--- src/rtl/sign_mag_operand_loader.sv ---
// Two's-complement to sign-magnitude operand loader.
// Gathers words into an A/B pair and holds the pair under a valid/ready handshake.
module sign_mag_operand_loader #(
  parameter int N = 4
) (
  input  logic         clk,
  input  logic         reset_n,
  input  logic [N-1:0] din,
  input  logic         din_valid,
  output logic         din_ready,
  output logic [N-1:0] A,
  output logic [N-1:0] B,
  output logic         ops_valid,
  input  logic         ops_ready,
  output logic         sat_a,
  output logic         sat_b
);

  typedef enum logic [1:0] {
    S_A   = 2'd0,
    S_B   = 2'd1,
    S_OUT = 2'd2
  } state_t;

  localparam logic [N-2:0] MAG_ONE = 1;

  state_t       state_q, state_d;
  logic [N-1:0] a_q, a_d;
  logic [N-1:0] b_q, b_d;
  logic         sat_a_q, sat_a_d;
  logic         sat_b_q, sat_b_d;

  logic [N-1:0] conv_word;
  logic         conv_sat;
  logic         din_fire;
  logic         ops_fire;

  // The most negative word has no positive counterpart, so it clips to max magnitude.
  always_comb begin
    conv_word = {1'b0, din[N-2:0]};
    conv_sat  = 1'b0;
    if (din[N-1]) begin
      if (din[N-2:0] == '0) begin
        conv_word = '1;
        conv_sat  = 1'b1;
      end else begin
        conv_word = {1'b1, ~din[N-2:0] + MAG_ONE};
      end
    end
  end

  assign ops_valid = (state_q == S_OUT);
  assign din_ready = (state_q != S_OUT) | ops_ready;
  assign din_fire  = din_valid & din_ready;
  assign ops_fire  = ops_valid & ops_ready;

  always_comb begin
    state_d = state_q;
    a_d     = a_q;
    b_d     = b_q;
    sat_a_d = sat_a_q;
    sat_b_d = sat_b_q;
    case (state_q)
      S_A: begin
        if (din_fire) begin
          a_d     = conv_word;
          sat_a_d = conv_sat;
          state_d = S_B;
        end
      end
      S_B: begin
        if (din_fire) begin
          b_d     = conv_word;
          sat_b_d = conv_sat;
          state_d = S_OUT;
        end
      end
      S_OUT: begin
        if (ops_fire) begin
          if (din_fire) begin
            a_d     = conv_word;
            sat_a_d = conv_sat;
            state_d = S_B;
          end else begin
            state_d = S_A;
          end
        end
      end
      default: state_d = S_A;
    endcase
  end

  always_ff @(posedge clk) begin
    if (!reset_n) begin
      state_q <= S_A;
      a_q     <= '0;
      b_q     <= '0;
      sat_a_q <= 1'b0;
      sat_b_q <= 1'b0;
    end else begin
      state_q <= state_d;
      a_q     <= a_d;
      b_q     <= b_d;
      sat_a_q <= sat_a_d;
      sat_b_q <= sat_b_d;
    end
  end

  assign A     = a_q;
  assign B     = b_q;
  assign sat_a = sat_a_q;
  assign sat_b = sat_b_q;

endmodule

--- config.mk ---
export PLATFORM = ihp-sg13g2
export DESIGN_NAME = sign_mag_operand_loader
export DESIGN_NICKNAME = d
export VERILOG_FILES = /design/src/rtl/sign_mag_operand_loader.sv
export SDC_FILE = /design/constraint.sdc
export NUM_CORES = 1
export LEC_CHECK = 0
export BUFFER_PORTS_ARGS = -buffer_cell sg13g2_buf_2
export CAP_MARGIN = 20
export CORE_AREA = 25 25 88 91
export DETAILED_ROUTE_END_ITERATION = 8
export DIE_AREA = 0 0 113 116
export HOLD_SLACK_MARGIN = 0.06
export MAX_ROUTING_LAYER = Metal4
export PLACE_DENSITY_LB_ADDON = 0.12
export SETUP_SLACK_MARGIN = 0.2
export SYNTH_ARGS = -nofsm -noshare
export SYNTH_HDL_FRONTEND = slang
export SYNTH_SLANG_ARGS = --single-unit
--- constraint.sdc ---
create_clock -name clk -period 1.4 [get_ports clk]
set_clock_uncertainty 0.2 [all_clocks]
set_input_delay 0.07 -clock clk [delete_from_list [all_inputs] [get_ports clk]]
set_output_delay 0.07 -clock clk [all_outputs]
set_load 0.05 [all_outputs]
==> flow_metrics.env, run 1 <==
export IMPL_cts_tree="built"
export IMPL_clkTransAtPathRegs_ns=0.07
export IMPL_ir_worst_vdd_mv=4.02
export IMPL_synth_area_mux_share_pct=1.63
export IMPL_crit_buf_inv=2
export IMPL_syn_inst=68
export IMPL_hold_depth=4
export IMPL_synth_comb_area_leader="simple AND/OR/NAND/NOR gates"
export IMPL_final_nets=120
export IMPL_grt_pass1_wl_um=3840
export IMPL_first_iter_violations=54
export IMPL_core_um2=4010
export IMPL_grt_use_total_pct=3.77
export IMPL_n_antenna_cell=0
export IMPL_taps=0
export IMPL_worstHoldStart="din_valid"
export IMPL_start_kind="input pin"
export IMPL_tightest_slew_ns=0.222
export IMPL_fmax_mhz=897
export IMPL_synth_compound_area_share_pct=17.5
export IMPL_synth_most_common_cell="dfrbpq_1"
export IMPL_cts_inserted_buffers=3
export IMPL_path_class="input pin to register"
export IMPL_synth_simple_gate_area_share_pct=23.5
export IMPL_gp_congestion=0.597
export IMPL_fin_crit_sh_pct=79.7
export IMPL_clockBufferDepth=2
export IMPL_io_buffers=19
export IMPL_drive_above_1_share_pct=22.7
export IMPL_rsz0062_at_grt="false"
export IMPL_dr_pass1_iters=4
export IMPL_cp_max_fo=4
export IMPL_cp_required_ns=1.23
export IMPL_wl_per_cell_um=22.6
export IMPL_rr_endpoint="B[3]"
export IMPL_status="complete, no violations"
export IMPL_worstSetupPathDepth=5
export IMPL_holdCritPathClass="input pin to register"
export IMPL_drt_vias_per_instance=5.32
export IMPL_finalCriticalPeriod_ns=1.12
export IMPL_synth_area_top_cells="dfrbpq_1, o21ai_1, a221oi_1"
export IMPL_holdWs_ns=0.0421
export IMPL_insertion_delay_ns=0.17
export IMPL_p_per_area_nw_per_um2=468
export IMPL_finalHoldViolations=0
export IMPL_drt_total_wl_um=2490
export IMPL_ys_seq_area_share_pct=52.9
export IMPL_reg2reg_from="state_q[0]"
export IMPL_tns_ns=0
export IMPL_cpLargestDelayFamily="buffers and inverters"
export IMPL_die_area_um2=13100
export IMPL_synth_common_cells="dfrbpq_1, o21ai_1, a21oi_1"
export IMPL_antenna_found_initial=0
export IMPL_grt_max_degree=9
export IMPL_max_stage_delay_ns=0.39
export IMPL_synth_cell_types=18
export IMPL_ant_nets=0
export IMPL_critical_path_cell_chain="buf_2 -> dlygate4sd3_1 -> nor2b_2 -> nand2_1 -> a221oi_1"
export IMPL_setup_violations=0
export IMPL_slew_viol_final=0
export IMPL_drv_cap=0
export IMPL_synth_avg_cell_area_um2=16.3
export IMPL_yosys_area_top_type="dfrbpq_1"
export IMPL_rr_worst_depth=4
export IMPL_r2r_setup_slack_ns=0.36
export IMPL_synth_warnings=1
export IMPL_initial_core_util_pct=27.7
export IMPL_ctsResizeCount=0
export IMPL_critical_path_slowest_cell="dlygate4sd3_1"
export IMPL_synthFlopType="dfrbpq_1"
export IMPL_synthToLayoutAreaGrowth_pct=36.8
export IMPL_end_kind="register"
export IMPL_grt_overflow_total=0
export IMPL_io_pins=20
export IMPL_syn_area_um2=1110
export IMPL_fp_dieH_um=116
export IMPL_drv_fanout=0
export IMPL_cts_root_buf="buf_2"
export IMPL_die_width_um=113
export IMPL_vias=585
export IMPL_first_global_vias=596
export IMPL_synth_xor_area_share_pct=0
export IMPL_cp_data_arrival_time_ns=0.94
export IMPL_synth_top_area_share_pct=52.9
export IMPL_clkSinkCount=12
export IMPL_hold_end="state_q[1]"
export IMPL_rows=17
export IMPL_ys_ff_latch=12
export IMPL_slew_headroom_pct=91.1
export IMPL_drcViolationCount=0
export IMPL_htreeDepth=1
export IMPL_cellLeakagePower_nw=162
where the power goes:
part	total (mW)	internal, mW	switching [mW]
clock	0.114	0.0430	0.0712
sequential	0.488	0.481	0.00709
combinational	0.108	0.0431	0.0654
total	0.711	0.567	0.144
timing repair:
action	CTS	global route
endpoints found under the hold margin	12	0
setup buffers	0	1
endpoints found under the setup margin	0	2
hold buffers	7	0
through the flow:
step                worst slack (ns)  power [mW]  cells  cell area, µm²  utilization, %
floorplan                      0.283       0.560     79            1200               -
global placement               0.326       0.594     99            1370            34.2
detailed placement             0.268       0.595     99            1370            34.2
CTS                            0.240       0.717    109            1510            37.7
global route                   0.220       0.739    110            1520            37.9
finish                         0.285       0.711    110            1520            37.9
per-layer routing:
metal   vias up  track usage (%)  routed length (µm)
Metal1      319                -                   -
Metal2      258             7.24                1430
Metal3        8             4.00                1020
Metal4        0                0                  40
Metal5        -                -                   0
final cells by class:
class / instances / area [µm²]
clock buffers: 3 / 27.2
fillers: 265 / 2490
inverters: 5 / 27.2
multi-input cells: 49 / 481
flip-flops and latches: 12 / 588
tie cells: 12 / 87.1
repair buffers: 29 / 308
placed cells by master, fill, tap and decap left out:
cell           instances
nand2_2                1
mux2_1                 1
nand4_1                1
and2_1                 3
nand3b_1               2
a221oi_1               4
nor2_1                 3
buf_1                  3
nand2b_1               3
dfrbpq_1              12
nor2b_1                4
o21ai_1                9
a21oi_1                6
buf_2                 22
nand2_1                4
dlygate4sd3_1          7
inv_1                  5
or2_1                  2
tiehi                 12
nor2b_2                2
nand3_1                4
how the worst max path moves through the flow:
stage | end | slack, ns | startpoint
after floorplan | state_q[1] | 0.28 | state_q[1]
after global placement | sat_b | 0.33 | state_q[0]
after detailed placement | sat_b | 0.27 | state_q[0]
after CTS | sat_b | 0.24 | state_q[0]
after global routing | A[0] | 0.22 | din_valid
final | A[0] | 0.28 | din_valid
registers in the layout, indices dropped and copies added (netlist names):
| name | flops |
|---|---|
| sat_b | 1 |
| sat_a | 1 |
| state_q | 2 |
| B | 4 |
| A | 4 |
worst min-delay path: cells and delay by family:
kind / cells / cell delay (ns)
compound gates: 1 / 0.08
simple gates: 1 / 0.05
buf+inv: 2 / 0.17
logic make-up after synthesis:
group,Yosys count
multiplexers,1
flip-flops,12
buffers and inverters,6
AND/OR/NAND/NOR,29
other,1
AO/OA/AOI/OAI,19
Note: power is estimated with default switching activity, not from simulation.
==> run 2: changes to the inputs <==
==> constraint.sdc (replaced) <==
create_clock -name clk -period 1.07 [get_ports clk]
set_clock_uncertainty 0.2 [all_clocks]
set_input_delay 0.0535 -clock clk [delete_from_list [all_inputs] [get_ports clk]]
set_output_delay 0.0535 -clock clk [all_outputs]
set_load 0.05 [all_outputs]
==> run 2 against run 1 <==
The run now ends with hold timing unresolved. Via count down 2.4%. Combinational power grew 31%. Setup slack worse by 0.18 ns. Routed wire length shrank 4.1%. Flip-flop and latch count stayed put. Final area up 1.1%. Critical path type is now register to register. Critical endpoint is now B[3]. Highest routed layer unchanged.
==> flow_metrics.env, run 2 (synthesis gave the netlist of run 1 again) <==
export IMPL_status="complete, but fails checks"
export IMPL_violations="hold timing"
export IMPL_initial_core_util_pct=27.7
export IMPL_drcViolationCount=0
export IMPL_cellLeakagePower_nw=158
export IMPL_n_antenna_cell=0
export IMPL_clockBufferDepth=2
export IMPL_metal2_length_um=1260
export IMPL_drv_cap=0
export IMPL_grt_use_total_pct=3.68
export IMPL_gp_congestion=0.601
export IMPL_startpoint="state_q[0]"
export IMPL_first_global_vias=605
export IMPL_fillers=275
export IMPL_crit_buf_inv=1
export IMPL_slew_viol_final=0
export IMPL_grt_max_degree=9
export IMPL_finalCriticalPeriod_ns=0.967
export IMPL_critical_path_cell_chain="nand3b_1 -> buf_4 -> mux2_1 -> and2_1"
export IMPL_final_nets=120
export IMPL_cpLargestDelayFamily="flip-flops"
export IMPL_fmax_mhz=1030
export IMPL_hold_end="B[3]"
export IMPL_io_pins=20
export IMPL_max_stage_delay_ns=0.23
export IMPL_io_buffers=19
export IMPL_p_total_uw=939
export IMPL_drv_fanout=0
export IMPL_rows=17
export IMPL_hold_depth=2
export IMPL_core_um2=4010
export IMPL_rr_endpoint="B[3]"
export IMPL_htreeDepth=1
export IMPL_vias=571
export IMPL_final_common_cell="buf_2"
export IMPL_antenna_found_initial=0
export IMPL_start_kind="register"
export IMPL_setup_violations=0
export IMPL_r2r_setup_slack_ns=0.10
export IMPL_cp_data_arrival_time_ns=0.82
export IMPL_final_cell_mix="buf_2, tiehi, dfrbpq_1, o21ai_1, buf_1"
export IMPL_reg2reg_from="state_q[0]"
export IMPL_cts_root_buf="buf_2"
export IMPL_seq_area_um2=591
export IMPL_critical_path_slowest_cell="dfrbpq_2"
export IMPL_p_per_area_nw_per_um2=612
export IMPL_multi_input_area_um2=504
export IMPL_path_class="register to register"
export IMPL_grt_overflow_total=0
export IMPL_drive_above_1_share_pct=31.5
export IMPL_dr_pass1_iters=4
export IMPL_tightest_slew_ns=0.201
export IMPL_rr_worst_depth=4
export IMPL_rsz0062_at_grt="true"
export IMPL_fin_crit_sh_pct=90.3
export IMPL_slew_headroom_pct=92.0
export IMPL_ir_worst_vdd_mv=3.67
export IMPL_ant_nets=0
export IMPL_wl_metal4_um=8
export IMPL_dp_hpwl_um=1980
export IMPL_insertion_delay_ns=0.16
export IMPL_holdCritPathClass="input pin to register"
export IMPL_taps=0
export IMPL_holdWs_ns=-0.117
export IMPL_wl_per_cell_um=21.5
export IMPL_clkTransAtPathRegs_ns=0.07
export IMPL_fp_dieH_um=116
export IMPL_cts_inserted_buffers=3
export IMPL_cp_required_ns=0.93
export IMPL_cp_max_fo=8
export IMPL_tns_ns=0
export IMPL_first_iter_violations=44
export IMPL_end_kind="register"
export IMPL_drt_total_wl_um=2390
export IMPL_die_area_um2=13100
export IMPL_cts_tree="built"
export IMPL_worstHoldStart="reset_n"
export IMPL_die_width_um=113
export IMPL_routed_wl_metal3_um=1110
export IMPL_finalHoldViolations=11
export IMPL_drt_vias_per_instance=5.14
export IMPL_grt_pass1_wl_um=3750
export IMPL_clkSinkCount=12
export IMPL_synthToLayoutAreaGrowth_pct=38.2
## run 2: cell count changes in the layout (fill, tap and decap cells not counted), sizes merged
cell,before,now
dlygate4sd3,7,0
buf,25,33
## run 2: per-layer routing
layer	share of wire [%]	GRT usage (%)	vias up
Metal5	0	-	-
Metal4	0.34	0	0
Metal3	47	4.68	4
Metal2	53	6.12	246
Metal1	-	-	321
## run 2: metrics by stage
stage	instances	util [%]	cell area [µm²]	hold slack (ns)	worst slack (ns)
6_report	111	38.3	1530	-0.117	0.103
5_1_grt	111	38.3	1530	-0.129	0.0411
4_1_cts	107	36.5	1460	-0.118	0.0819
3_5_place_dp	100	34.5	1380	0.0720	0.105
3_3_place_gp	100	34.5	1380	0.0738	0.118
2_1_floorplan	79	-	1200	-0.0552	-0.0236
## run 2: worst max-delay path by stage
stage	cells after the start	slack, ns	to
4_1_cts	4	0.08	B[3]
5_1_grt	4	0.04	sat_b
3_3_place_gp	4	0.12	B[3]
3_5_place_dp	4	0.10	B[3]
6_report	4	0.10	B[3]
2_1_floorplan	3	-0.02	state_q[1]
## run 2: cell type report
type / count / share of cell area (%)
Sequential cell: 12 / 38.5
Multi-Input combinational cell: 49 / 32.9
Timing Repair Buffer: 29 / 18.9
Tie cell: 12 / 5.67
Clock buffer: 4 / 2.25
Inverter: 5 / 1.77
## run 2: where the power goes
part | switching [mW] | internal (mW) | total [mW]
sequential | 0.00833 | 0.630 | 0.639
combinational | 0.0863 | 0.0544 | 0.141
clock | 0.0929 | 0.0666 | 0.160
## run 2: worst register-to-register path, stage by stage, from the launching register on
cell and delay, ns:
dfrbpq_2 0.23, nand3b_1 0.10, buf_4 0.11, mux2_1 0.13, and2_1 0.08
## run 2: what timing repair did
item | 4_1_cts | 5_1_grt
setup buffers | 3 | 4
gates cloned | 0 | 0
pin swaps | 5 | 5
hold endpoints to repair | 12 | 12
gates resized for setup | 4 | 6
endpoints found under the setup margin | 13 | 14
==> run 3: changes to the inputs <==
--- a/config.mk
+++ b/config.mk
@@ -7,7 +7,10 @@
 export LEC_CHECK = 0
 export BUFFER_PORTS_ARGS = -buffer_cell sg13g2_buf_2
 export CAP_MARGIN = 20
+export CELL_PAD_IN_SITES_DETAIL_PLACEMENT = 1
+export CELL_PAD_IN_SITES_GLOBAL_PLACEMENT = 2
 export CORE_AREA = 25 25 88 91
+export CTS_BUF_LIST = sg13g2_buf_2
 export DETAILED_ROUTE_END_ITERATION = 8
 export DIE_AREA = 0 0 113 116
 export HOLD_SLACK_MARGIN = 0.06
==> run 3 against run 2 <==
The flow still finishes with violations (hold timing). Core utilization shrank 0.54 points. Combinational power barely moved. Flip-flop and latch count unchanged. Count of clock-buffer cells in the layout did not move. Global-route usage is 0.26 points higher. Sequential share of layout area up 0.55 points. Via count increased by 0.88%. Final area down 1.4%. Maximum frequency shrank 1.9%. Sequential power is essentially flat. Largest cell class unchanged. Largest power group unchanged.
==> flow_metrics.env, run 3 (synthesis gave the netlist of run 1 again) <==
export IMPL_status="complete, but fails checks"
export IMPL_violations="hold timing"
export IMPL_start_kind="register"
export IMPL_rsz0062_at_grt="true"
export IMPL_io_buffers=19
export IMPL_p_total_uw=951
export IMPL_cts_tree="built"
export IMPL_synthToLayoutAreaGrowth_pct=36.3
export IMPL_rows=17
export IMPL_tightest_slew_ns=0.206
export IMPL_initial_core_util_pct=27.7
export IMPL_metal2_length_um=1440
export IMPL_cp_required_ns=0.82
export IMPL_taps=0
export IMPL_insertion_delay_ns=0.17
export IMPL_setup_violations=0
export IMPL_drv_cap=0
export IMPL_io_pins=20
export IMPL_r2r_setup_slack_ns=0.11
export IMPL_wl_metal4_um=0
export IMPL_wl_per_cell_um=23.8
export IMPL_first_iter_violations=28
export IMPL_drive_above_1_share_pct=28.8
export IMPL_pre_cts_ws_ns=0.109
export IMPL_holdWs_ns=-0.121
export IMPL_path_class="register to primary output"
export IMPL_slew_headroom_pct=91.8
export IMPL_die_width_um=113
export IMPL_final_common_cell="buf_2"
export IMPL_antenna_found_initial=0
export IMPL_ir_worst_vdd_mv=5.27
export IMPL_cts_inserted_buffers=3
export IMPL_end_kind="primary output"
export IMPL_fin_crit_sh_pct=92.1
export IMPL_n_antenna_cell=0
export IMPL_reg2reg_from="state_q[1]"
export IMPL_grt_max_degree=9
export IMPL_cp_data_arrival_time_ns=0.73
export IMPL_core_um2=4010
export IMPL_drt_vias_per_instance=5.19
export IMPL_critical_path_cell_chain="nor2b_2 -> buf_2 -> buf_8"
export IMPL_max_stage_delay_ns=0.23
export IMPL_slew_viol_final=0
export IMPL_cts_root_buf="buf_2"
export IMPL_grt_pass1_wl_um=4020
export IMPL_place_inst=101
export IMPL_routed_wl_metal3_um=1200
export IMPL_startpoint="state_q[1]"
export IMPL_cpLargestDelayFamily="flip-flops"
export IMPL_clkTransAtPathRegs_ns=0.08
export IMPL_fp_dieH_um=116
export IMPL_grt_overflow_total=0
export IMPL_cp_max_fo=6
export IMPL_gp_congestion=0.600
export IMPL_final_nets=120
export IMPL_crit_buf_inv=2
export IMPL_placed_area_um2=1390
export IMPL_postLayoutCellArea_um2=1510
export IMPL_dr_pass1_iters=3
export IMPL_hold_depth=2
export IMPL_cellLeakagePower_nw=151
export IMPL_worstSetupPathDepth=3
export IMPL_dp_hpwl_um=2110
export IMPL_drt_total_wl_um=2640
export IMPL_grt_use_total_pct=3.94
export IMPL_final_cell_mix="buf_2, tiehi, dfrbpq_1, o21ai_1, buf_1"
export IMPL_holdCritPathClass="input pin to register"
export IMPL_clkSinkCount=12
export IMPL_drcViolationCount=0
export IMPL_first_global_vias=653
export IMPL_ant_nets=0
export IMPL_instances_no_fill=111
export IMPL_critical_path_slowest_cell="dfrbpq_2"
export IMPL_p_per_area_nw_per_um2=629
export IMPL_clockBufferDepth=2
export IMPL_htreeDepth=1
export IMPL_rr_worst_depth=4
export IMPL_die_area_um2=13100
export IMPL_finalHoldViolations=11
export IMPL_drv_fanout=0
export IMPL_fmax_mhz=1010
export IMPL_finalCriticalPeriod_ns=0.985
export IMPL_vias=576
export IMPL_setup_ws_ns=0.0848
export IMPL_worstHoldStart="reset_n"
run 3: worst register-to-register path: stages, from the launching register on:
cell      delay (ns)
dfrbpq_2        0.22
nand3b_1        0.11
buf_4           0.11
or2_1           0.12
o21ai_1         0.08
run 3: what timing repair did:
action / CTS / global route
setup buffers: 5 / 1
hold endpoints to repair: 12 / 12
setup endpoints to repair: 12 / 13
pin swaps: 2 / 1
gates resized for setup: 3 / 3
run 3: path summary, 6_finish.rpt:
path                                  end
worst max-delay path            ops_valid
worst min-delay path                 B[3]
worst max register to register       B[1]
worst min register to register       B[2]
run 3: area by class of cell:
class | instances | area (µm²)
Clock buffer | 4 | 36.3
Fill cell | 305 | 2500
Inverter | 5 | 27.2
Multi-Input combinational cell | 49 | 486
Sequential cell | 12 | 591
Tie cell | 12 | 87.1
Timing Repair Buffer | 29 | 285
run 3: stage by stage:
stage               setup TNS (ns)  hold WS, ns  util [%]
finish                           0       -0.121      37.7
floorplan                  -0.0236      -0.0552         -
CTS                              0       -0.117      37.0
global route                     0       -0.123      37.7
detailed placement               0       0.0805      34.7
global placement                 0       0.0782      34.7
run 3: per-layer routing:
metal	track usage (%)	share of wire, %	up-vias
Metal5	-	0	-
Metal4	0	0	0
Metal3	4.93	45	0
Metal2	6.65	55	256
Metal1	-	-	320
run 3: power breakdown:
group / switching, mW / internal, mW / total (mW)
clock: 0.0993 / 0.0741 / 0.173
combinational: 0.0876 / 0.0514 / 0.139
sequential: 0.00889 / 0.630 / 0.639
